File: src/rtl/div_32_seq.sv
// Multi-cycle signed integer divider for the ALU DIV instruction.
// Non-restoring shift/subtract over WIDTH iterations, start/done handshake.
// The quotient is truncated toward zero. The remainder takes the sign of the dividend.
module div_32_seq #(
    parameter int unsigned WIDTH = 32
) (
    input  logic             clk,
    input  logic             clr,
    input  logic             start,
    input  logic [WIDTH-1:0] dividend,
    input  logic [WIDTH-1:0] divisor,
    output logic             busy,
    output logic             done,
    output logic [WIDTH-1:0] quotient,
    output logic [WIDTH-1:0] remainder,
    output logic             div_by_zero
);

    localparam int unsigned    CW   = $clog2(WIDTH);
    localparam logic [CW-1:0]  LAST = CW'(WIDTH - 1);

    typedef enum logic [1:0] {
        S_IDLE,
        S_RUN,
        S_FIX,
        S_DONE
    } state_t;

    state_t           state_q;
    logic [CW-1:0]    cnt_q;
    logic [WIDTH:0]   part_q;     // partial remainder with extra sign bit
    logic [WIDTH-1:0] work_q;     // dividend magnitude shifting out, quotient shifting in
    logic [WIDTH-1:0] dvs_q;      // divisor magnitude
    logic             q_neg_q;
    logic             r_neg_q;
    logic             busy_q;
    logic             done_q;
    logic             dbz_q;
    logic [WIDTH-1:0] quotient_q;
    logic [WIDTH-1:0] remainder_q;

    logic [WIDTH-1:0] a_mag_d;
    logic [WIDTH-1:0] b_mag_d;
    logic [WIDTH:0]   shift_d;
    logic [WIDTH:0]   part_d;
    logic [WIDTH:0]   rfix_d;
    logic [WIDTH-1:0] q_res_d;
    logic [WIDTH-1:0] r_res_d;

    // Operand magnitudes. The most negative value maps to 2^(WIDTH-1) as an unsigned number.
    always_comb begin
        a_mag_d = dividend[WIDTH-1] ? -dividend : dividend;
        b_mag_d = divisor[WIDTH-1]  ? -divisor  : divisor;
    end

    // One non-restoring step. Add the divisor when the partial remainder is negative,
    // otherwise subtract it.
    always_comb begin
        shift_d = {part_q[WIDTH-1:0], work_q[WIDTH-1]};
        if (part_q[WIDTH]) begin
            part_d = shift_d + {1'b0, dvs_q};
        end else begin
            part_d = shift_d - {1'b0, dvs_q};
        end
    end

    // Final correction: restore a negative remainder once, then apply the signs.
    always_comb begin
        rfix_d  = part_q[WIDTH] ? (part_q + {1'b0, dvs_q}) : part_q;
        q_res_d = q_neg_q ? -work_q : work_q;
        r_res_d = r_neg_q ? -rfix_d[WIDTH-1:0] : rfix_d[WIDTH-1:0];
    end

    // Control FSM with the working datapath and registered outputs.
    // A divide by zero enters DONE with done low. It then spends one extra DONE cycle
    // publishing the result, which gives it a two-edge latency without ever raising busy.
    always_ff @(posedge clk or negedge clr) begin
        if (!clr) begin
            state_q     <= S_IDLE;
            cnt_q       <= '0;
            part_q      <= '0;
            work_q      <= '0;
            dvs_q       <= '0;
            q_neg_q     <= 1'b0;
            r_neg_q     <= 1'b0;
            busy_q      <= 1'b0;
            done_q      <= 1'b0;
            dbz_q       <= 1'b0;
            quotient_q  <= '0;
            remainder_q <= '0;
        end else begin
            case (state_q)
                S_IDLE: begin
                    done_q <= 1'b0;
                    if (start) begin
                        dbz_q   <= 1'b0;
                        cnt_q   <= '0;
                        part_q  <= '0;
                        q_neg_q <= dividend[WIDTH-1] ^ divisor[WIDTH-1];
                        r_neg_q <= dividend[WIDTH-1];
                        if (divisor == '0) begin
                            work_q  <= dividend;
                            dvs_q   <= '0;
                            state_q <= S_DONE;
                        end else begin
                            work_q  <= a_mag_d;
                            dvs_q   <= b_mag_d;
                            busy_q  <= 1'b1;
                            state_q <= S_RUN;
                        end
                    end
                end
                S_RUN: begin
                    part_q <= part_d;
                    work_q <= {work_q[WIDTH-2:0], ~part_d[WIDTH]};
                    cnt_q  <= cnt_q + 1'b1;
                    if (cnt_q == LAST) begin
                        state_q <= S_FIX;
                    end
                end
                S_FIX: begin
                    quotient_q  <= q_res_d;
                    remainder_q <= r_res_d;
                    busy_q      <= 1'b0;
                    done_q      <= 1'b1;
                    state_q     <= S_DONE;
                end
                S_DONE: begin
                    if (!done_q) begin
                        quotient_q  <= '1;
                        remainder_q <= work_q;
                        dbz_q       <= 1'b1;
                        done_q      <= 1'b1;
                    end else begin
                        done_q  <= 1'b0;
                        state_q <= S_IDLE;
                    end
                end
                default: begin
                    state_q <= S_IDLE;
                end
            endcase
        end
    end

    assign busy        = busy_q;
    assign done        = done_q;
    assign quotient    = quotient_q;
    assign remainder   = remainder_q;
    assign div_by_zero = dbz_q;

endmodule

File: config.mk
export PLATFORM = asap7
export DESIGN_NAME = div_32_seq
export DESIGN_NICKNAME = d
export VERILOG_FILES = /design/src/rtl/div_32_seq.sv
export SDC_FILE = /design/constraint.sdc
export NUM_CORES = 1
export LEC_CHECK = 0
export BUFFER_PORTS_ARGS = -buffer_cell BUFx2_ASAP7_75t_R
export CAP_MARGIN = 30
export CORE_ASPECT_RATIO = 0.7
export CORE_UTILIZATION = 45
export CORNER = TC
export CTS_BUF_LIST = BUFx16f_ASAP7_75t_R
export DETAILED_ROUTE_END_ITERATION = 8
export GPL_TIMING_DRIVEN = 1
export HOLD_SLACK_MARGIN = 2.0
export PLACE_DENSITY = 0.73
export SLEW_MARGIN = 5
export SYNTH_ARGS = -nofsm -noshare
export SYNTH_HDL_FRONTEND = slang
export SYNTH_SLANG_ARGS = --single-unit
File: constraint.sdc
# times in ps, capacitances in fF
create_clock -name clk -period 550 [get_ports clk]
set_input_delay 27.5 -clock clk [delete_from_list [all_inputs] [get_ports clk]]
set_output_delay 27.5 -clock clk [all_outputs]
set_load 0.5 [all_outputs]
==> qor.yml, run 1 <==
grt:
  largest_net_degree_at_the_start_of_global_routing: 117
  grt_busiest_layer: "M2"
  grt_pass1_wl_mm: 10.7
  groute.layer.m3.usage_pct: 22.4
  gr-usage-all-layers_pct: 12.0
  use_m2_pct: 30.2
  gr-usage-m4_pct: 3.85
  first_global_vias: 19683
  overflow: 0
worst_setup_path:
  path_max_fanout: 7
  critical_path.cell_chain: "BUFx3 > AND5x2 > BUFx6f > BUFx6f > AND5x2 > NOR2x1 > XNOR2x2 > OA211x2 > OR2x2 > OR5x1 > AO21x1 > OA211x2 > AO221x1 > XOR2x2 > AO32x1"
  critical_path.endpoint_type: "flop"
  cp_data_arrival_time_ps: 608
  path_class: "flop to flop"
  crit_path_top_delay_cell: "DFFASRHQNx1_ASAP7_75t_R"
  worst_setup_path_start_kind: "flop"
  worst_ep_required_time_ps: 591
  reg2reg_from: "dvs_q[0]"
  critPathMaxStageDelay_ps: 70
  critical_path_startpoint: "dvs_q[0]"
hold_path:
  min-delay-start: "start"
  hold_path.class: "input pin to flop"
die:
  area_of_the_die_um2: 703
  area_of_the_core_region_um2: 592
  die_width_um: 31.3
  ios: 134
  initial_util_pct: 45.6
  floorplan.die.height_um: 22.5
  core.rowCount: 75
timing:
  clock.fmax_ghz: 1.76
  setup_ws_final_ps: -16.7
  setup_viol_count_final: 10
  finClkSkew_ps: 7.20
  finalHoldViolations: 0
  rsz0062_at_grt: "yes"
  fin_worst_hold_slack_ps: 5.89
  normalized_max_slew_margin_pct: 16.7
  post-route-period-util_pct: 103
  final-max-slew-violation-count: 0
  timing_worst_slew_pin_value_ps: 267
  final_period_minus_worst_setup_slack_ps: 567
final_layout:
  post_route_cells_drive_above_1_share_pct: 43.6
  nFillCells: 2919
  antenna_cells_inserted: 0
  flow.area_growth_from_synthesis_pct: 15.7
  layout.nets: 2564
clocking:
  cts.clk_slew.worst_paths_ps: 16
  root_buffer: "BUFx16f_ASAP7_75t_R"
  clock-sinks: 173
  cts-htree-levels: 4
  cts_tree: "done"
  cts_inserted_buffers: 17
  clock_latency_of_the_later_clocked_register_in_the_worst_skew_pair_ps: 66
  clock_tree.buffer_depth: 2
yosys:
  synth-async-reset-ratio_pct: 100
  synth_area_leaders: "DFFASRHQNx1_ASAP7_75t_R 24%, XNOR2x2_ASAP7_75t_R 10%, AO21x1_ASAP7_75t_R 5.2%, XOR2x2_ASAP7_75t_R 4.6%, NAND2x1_ASAP7_75t_R 4.4%"
  synth.cells.most_frequent: "174 x INVx1_ASAP7_75t_R, 173 x DFFASRHQNx1_ASAP7_75t_R, 172 x XNOR2x2_ASAP7_75t_R"
  syn-cell-area_um2: 270
  synth.avg_cell_area_um2: 0.128
  synthDistinctLibCells: 41
  synth_top_area_share_pct: 24.3
  yosys_register_bits: 173
  synth_top_area_cell: "DFFASRHQNx1_ASAP7_75t_R"
  proportion_of_synthesized_chip_area_in_sequential_cells_pct: 24.3
  netlist_instances: 2099
  synth_flop_cell: "DFFASRHQNx1_ASAP7_75t_R"
  yosys_warnings: 1
  synth_most_common_cell: "INVx1_ASAP7_75t_R"
detailed_routing:
  drtIter0Drc: 681
  drt_first_pass_iters: 4
  detail_route.wl_per_cell_um: 2.64
  route.detailed.drc: 0
  vias: 22564
  via_per_inst: 8.37
  wirelength_routed_mm: 7.13
  ant_nets_after_route: 0
run_status:
  status: "finished, violations left"
  violations: "negative setup slack"
placement:
  place_hpwl_mm: 5.54
  globalplace.congestion: 0.626
  numPortBuffers: 133
flow_run:
  drv.max_cap_violation_count: 0
-- state kept, by name (all words and copies together) (netlist names) --
signal	cells
part_q	33
dvs_q	32
quotient	32
remainder	32
work_q	32
cnt_q	5
state_q	2
busy	1
div_by_zero	1
done	1
q_neg_q	1
r_neg_q	1
-- final cells by class --
type | count | area, um^2 | share of cell area [%]
Tap cell | 188 | 5.48 | 1.76
Tie cell | 173 | 7.57 | 2.43
Clock inverter | 14 | 2.83 | 0.907
Multi-Input combinational cell | 1595 | 186 | 59.7
Sequential cell | 173 | 65.6 | 21.0
Clock buffer | 17 | 5.45 | 1.75
Inverter | 178 | 7.87 | 2.52
Timing Repair Buffer | 357 | 30.8 | 9.87
-- kinds of logic after synthesis --
logic type               count (synthesis)  synth area share [%]
flip-flops                             173                  24.3
adder cells (fa/ha/maj)                 33                  1.66
AND/OR/NAND/NOR                        682                  23.5
AO/OA/AOI/OAI                          618                  27.8
XOR/XNOR                               262                  15.7
other                                    1                0.0162
buffers and inverters                  330                  7.03
-- per-stage QoR --
step | setup TNS, ps | utilization (%) | std cells | cell area (um^2) | setup slack, ps
after floorplan | 0 | - | 2271 | 277 | 1.26
after global placement | -911 | 50.6 | 2632 | 299 | -41.7
final | -63.1 | 52.7 | 2695 | 312 | -16.7
after global routing | -211 | 52.7 | 2695 | 312 | -24.3
after detailed placement | -1117 | 50.6 | 2632 | 299 | -47.8
after CTS | -36.9 | 52.2 | 2677 | 309 | -9.94
-- final timing paths --
path / cells after the start / slack (ps) / endpoint
setup / recovery: 15 / -17 / part_q[29]
hold / removal: 3 / 6 / busy
setup reg to reg: 15 / -17 / part_q[29]
hold reg to reg: 1 / 57 / quotient[31]
max in group asynchronous: 5 / 417 / quotient[29]
min in group asynchronous: 4 / 13 / dvs_q[0]
-- what timing repair did --
item,CTS,global route
setup buffers,7,16
hold buffers,7,1
gates resized for setup,7,22
endpoints found under the setup margin,14,29
endpoints found under the hold margin,42,8
pin swaps,19,65
-- layout by cell type, fill, tap and decap left out, drive strengths merged, types with 78 or more instances in the layout --
cell	n
BUF	374
INV	186
OR3	85
NAND2	136
AND2	109
AND3	87
XOR2	78
DFFASRHQN	173
TIEHI	173
OA21	108
AO21	160
XNOR2	184
-- critical path, delay by kind of cell, from the launching register on --
kind | cells | cell delay (ps)
AOI/OAI and AO/OA | 5 | 162
buffers and inverters | 3 | 70
and+or+nand+nor | 5 | 170
DFF | 1 | 70
xor gates and xnor gates | 2 | 63
-- metal layers --
metal,part of all wire (%),wire (um)
M7,0,0
M6,0.070,5
M5,2.3,167
M4,16,1110
M3,46,3290
M2,36,2560
Power of run 1 is not shown: default switching activity piles up to over one toggle a cycle in this logic, so the estimate is an artifact.
==> run 2, diff against run 1 <==
CELL_PAD_IN_SITES_DETAIL_PLACEMENT = 0   (was unset)
CELL_PAD_IN_SITES_GLOBAL_PLACEMENT = 1   (was unset)
PLACE_DENSITY = 0.86   (was 0.73)
SLEW_MARGIN = unset   (was 5)
==> run 2 against run 1 <==
  * The flow still finishes with violations (negative setup slack)
  * Sequential share of layout area rose by 0.18 points
  * Die area did not move
  * Register-to-register slack improved by 6 ps
  * Critical path depth fell by 1
  * Clock skew fell by 0.72 ps
  * Worst hold slack improved by 1.4 ps
  * Count of clock-buffer cells in the layout did not move
  * Largest cell class unchanged
==> qor.yml, run 2 (same netlist as run 1, synthesis figures left out) <==
grt:
  overflow: 0
  gr-usage-all-layers_pct: 12.2
  grt_pass1_wl_mm: 10.8
  first_global_vias: 19610
  largest_net_degree_at_the_start_of_global_routing: 62
clocking:
  root_buffer: "BUFx16f_ASAP7_75t_R"
  clock_latency_of_the_later_clocked_register_in_the_worst_skew_pair_ps: 65
  cts_inserted_buffers: 17
  clock-sinks: 173
  cts.clk_slew.worst_paths_ps: 16
  cts-htree-levels: 4
  cts_tree: "done"
  clock_tree.buffer_depth: 2
final_layout:
  ff_latch_area_um2: 65.6
  mostFrequentLayoutCells: "191 x BUFx3_ASAP7_75t_R, 173 x INVx1_ASAP7_75t_R, 173 x DFFASRHQNx1_ASAP7_75t_R, 173 x TIEHIx1_ASAP7_75t_R, 172 x XNOR2x2_ASAP7_75t_R"
  flow.area_growth_from_synthesis_pct: 14.7
  largest_reg_flops: 33
  nFillCells: 3003
  antenna_cells_inserted: 0
  largest-register: "part_q"
  post_route_cells_drive_above_1_share_pct: 43.1
  fin_cells: 2692
  layout.nets: 2562
  layout.cell_area.non_filler_um2: 309
  multi_input_comb_area_um2: 185
  layout_commonest_cell: "BUFx3_ASAP7_75t_R"
detailed_routing:
  ant_nets_after_route: 0
  wirelength_routed_mm: 7.21
  route.detailed.drc: 0
  via_per_inst: 8.38
  drt_first_pass_iters: 5
  drtIter0Drc: 608
  vias: 22561
  detail_route.wl_per_cell_um: 2.68
timing:
  finalHoldViolations: 0
  finClkSkew_ps: 6.48
  final-max-slew-violation-count: 0
  rsz0062_at_grt: "yes"
  timing_worst_slew_pin_value_ps: 257
  final_period_minus_worst_setup_slack_ps: 560
  setup_ws_final_ps: -10.3
  post-route-period-util_pct: 102
  normalized_max_slew_margin_pct: 19.7
  setup_viol_count_final: 11
  clock.fmax_ghz: 1.78
placement:
  place_hpwl_mm: 5.69
  place.detailed.instances: 2639
  place_ws_ps: -19.6
  numPortBuffers: 133
  globalplace.congestion: 0.626
  placed_area_um2: 300
hold_path:
  hold_path.class: "input pin to flop"
worst_setup_path:
  path_class: "flop to flop"
  cp_data_arrival_time_ps: 595
  path_max_fanout: 6
  worst_ep_required_time_ps: 585
  critical_path.endpoint_type: "flop"
  worst_setup_path_start_kind: "flop"
die:
  ios: 134
  core.rowCount: 75
  initial_util_pct: 45.6
  die_width_um: 31.3
  floorplan.die.height_um: 22.5
  area_of_the_die_um2: 703
  area_of_the_core_region_um2: 592
flow_run:
  drv.max_cap_violation_count: 0
run_status:
  violations: "negative setup slack"
  status: "finished, violations left"
[run 2: critical path, cell delays in order (launching register included)]
cell and delay (ps):
DFFASRHQNx1_ASAP7_75t_R 68, NOR2x1_ASAP7_75t_R 23, FAx1_ASAP7_75t_R 39, MAJx2_ASAP7_75t_R 40, OAI21x1_ASAP7_75t_R 18, AO211x2_ASAP7_75t_R 37, AO21x2_ASAP7_75t_R 34, AO21x1_ASAP7_75t_R 23
OA211x2_ASAP7_75t_R 41, OR5x1_ASAP7_75t_R 61, OR3x1_ASAP7_75t_R 47, AND2x2_ASAP7_75t_R 31, OA21x2_ASAP7_75t_R 25, OA31x2_ASAP7_75t_R 24, OAI22x1_ASAP7_75t_R 14
[run 2: repair_timing]
| action | 4_1_cts | 5_1_grt |
|---|---|---|
| endpoints found under the setup margin | 10 | 22 |
| setup buffers | 5 | 9 |
| hold buffers | 9 | 0 |
| pin swaps | 10 | 20 |
| endpoints found under the hold margin | 77 | 0 |
| resized for setup | 2 | 7 |
[run 2: metal layers]
layer  GRT usage (%)  up-vias  routed length [um]
M1                 -     8103                   -
M2              30.8    12450                2720
M3              22.5     1845                3260
M4              4.66      161                1100
M5              1.76        2                 128
M6                 0        0                   0
M7                 0        -                   0
[run 2: through the flow]
stage | setup TNS [ps] | hold slack [ps] | util [%]
after floorplan | 0 | 6.34 | -
after global placement | -168 | 49.8 | 50.7
after detailed placement | -304 | 49.0 | 50.7
after CTS | -20.2 | 2.12 | 52.1
after global routing | -219 | 5.10 | 52.3
final | -47.5 | 7.28 | 52.3
[run 2: path summary, 6_finish.rpt]
kind,slack [ps],cells past startpoint,start,endpoint
worst max-delay path,-10,14,dvs_q[0],remainder[21]
worst min-delay path,7,4,dividend[12],work_q[12]
worst max register to register,-10,14,dvs_q[0],remainder[21]
worst min register to register,57,1,remainder[17],remainder[17]
max in group asynchronous,411,4,clr,part_q[25]
min in group asynchronous,12,3,clr,work_q[4]
[run 2: layout make-up]
class	instances	share of cell area (%)
Clock buffer	17	1.76
Clock inverter	13	0.570
Inverter	178	2.55
Multi-Input combinational cell	1595	59.9
Sequential cell	173	21.2
Tap cell	188	1.77
Tie cell	173	2.45
Timing Repair Buffer	355	9.80
Power of run 2 is left out for the same reason.
==> run 3, diff against run 2 <==
CAP_MARGIN = 20   (was 30)
CORE_UTILIZATION = 50   (was 45)
PLACE_DENSITY = 0.9   (was 0.86)
clock period = 560 ps   (was 550 ps; I/O delays follow)
==> run 3 against run 2 <==
  * The flow still finishes with violations (negative setup slack)
  * Final cell count decreased by 2.3%
  * Fmax about the same
  * Non-clock buffer count is 53 lower
==> qor.yml, run 3 (same netlist as run 1, synthesis figures left out) <==
run_status:
  status: "finished, violations left"
  violations: "negative setup slack"
flow_run:
  drv.max_cap_violation_count: 0
grt:
  largest_net_degree_at_the_start_of_global_routing: 69
  grt_pass1_wl_mm: 10.5
  first_global_vias: 19202
  gr-usage-all-layers_pct: 12.9
  overflow: 0
detailed_routing:
  ant_nets_after_route: 0
  drtIter0Drc: 664
  m4WireLength_mm: 1.04
  m3WireLength_mm: 3.22
  vias: 22184
  wirelength_routed_mm: 6.99
  via_per_inst: 8.43
  m2Wirelength_mm: 2.56
  route.detailed.drc: 0
  drt_first_pass_iters: 4
  detail_route.wl_per_cell_um: 2.66
final_layout:
  post-route-util_pct: 57.6
  layout.nets: 2509
  largest_reg_flops: 33
  antenna_cells_inserted: 0
  post_route_cells_drive_above_1_share_pct: 42.1
  layout.cell_area.non_filler_um2: 306
  largest-register: "part_q"
  mostFrequentLayoutCells: "173 x DFFASRHQNx1_ASAP7_75t_R, 173 x TIEHIx1_ASAP7_75t_R, 172 x INVx1_ASAP7_75t_R, 172 x XNOR2x2_ASAP7_75t_R, 156 x AO21x1_ASAP7_75t_R"
  flow.area_growth_from_synthesis_pct: 13.4
timing:
  post-route-period-util_pct: 100
  clock.fmax_ghz: 1.78
  final-max-slew-violation-count: 0
  final_period_minus_worst_setup_slack_ps: 561
  timing_worst_slew_pin_value_ps: 267
  finClkSkew_ps: 11.1
  fin_worst_hold_slack_ps: 7.12
  normalized_max_slew_margin_pct: 16.6
  setup_ws_final_ps: -0.650
  finalHoldViolations: 0
  rsz0062_at_grt: "yes"
  setup_viol_count_final: 1
clocking:
  clock_latency_of_the_later_clocked_register_in_the_worst_skew_pair_ps: 68
  clock_tree.buffer_depth: 2
  cts_tree: "done"
  root_buffer: "BUFx16f_ASAP7_75t_R"
  clock-sinks: 173
  cts-htree-levels: 4
  cts_inserted_buffers: 17
  cts.clk_slew.worst_paths_ps: 16
placement:
  numPortBuffers: 133
  globalplace.congestion: 0.650
  placed_area_um2: 294
  place_hpwl_mm: 5.48
  place_ws_ps: -20.4
die:
  area_of_the_die_um2: 638
  ios: 134
  core.rowCount: 71
  die_width_um: 29.8
  floorplan.die.height_um: 21.4
  area_of_the_core_region_um2: 531
  initial_util_pct: 50.8
worst_setup_path:
  worst_ep_required_time_ps: 599
  crit-reg2reg-capture: "remainder[17]"
  critical_path_startpoint: "dvs_q[0]"
  worst_setup_path_start_kind: "flop"
  path_class: "flop to flop"
  reg2reg_setup_slack_ps: -0.6
  reg2reg_from: "dvs_q[0]"
  critical_path.endpoint_type: "flop"
  reg2reg_depth: 14
  path_max_fanout: 4
  cp_data_arrival_time_ps: 600
hold_path:
  hold_path.class: "input pin to flop"
  min_delay_worst_endpoint: "work_q[12]"
  min-delay-start: "dividend[12]"
  worstHoldPathCells: 4
-- run 3: per-layer routing --
layer	up-vias	track usage [%]
M1	7999	-
M5	2	2.57
M2	12124	32.4
M3	1866	24.4
M4	193	3.97
M6	0	0
M7	-	0
-- run 3: repair_timing --
action | CTS | global route
hold buffers | 11 | 0
endpoints found under the setup margin | 9 | 17
gates resized for setup | 3 | 11
hold endpoints to repair | 75 | 0
pin swaps | 3 | 37
setup buffers | 2 | 14
-- run 3: worst max-delay path by stage --
stage	end	depth (start not counted)
final	remainder[17]	14
after global placement	work_q[27]	13
after detailed placement	work_q[2]	13
after CTS	remainder[17]	14
after floorplan	remainder[27]	15
after global routing	remainder[17]	14
-- run 3: layout make-up --
class	instances	area [um^2]
multi-input cells	1595	186
well taps	178	5.19
inverters	178	7.87
clock inverters	15	3.13
clock buffers	17	5.45
repair buffers	302	25.2
tie cells	173	7.57
fillers	2723	225
flip-flops and latches	173	65.6
-- run 3: critical path, stage by stage (launching register included) --
cell and delay, ps:
DFFASRHQNx1_ASAP7_75t_R 69, NOR2x1_ASAP7_75t_R 22, FAx1_ASAP7_75t_R 30, MAJx2_ASAP7_75t_R 43
OA21x2_ASAP7_75t_R 25, OA211x2_ASAP7_75t_R 34, OR5x1_ASAP7_75t_R 52, OR4x1_ASAP7_75t_R 47
AO211x2_ASAP7_75t_R 31, OR3x1_ASAP7_75t_R 37, OR5x1_ASAP7_75t_R 51, AND2x2_ASAP7_75t_R 29
XNOR2x2_ASAP7_75t_R 26, AO21x1_ASAP7_75t_R 26, OAI21x1_ASAP7_75t_R 10
-- run 3: per-stage QoR --
stage | std cells | setup TNS, ps
floorplan | 2271 | 0
global placement | 2572 | -194
detailed placement | 2572 | -327
CTS | 2617 | 0
global route | 2631 | -84.8
finish | 2631 | -0.650
Power of run 3 is left out for the same reason.
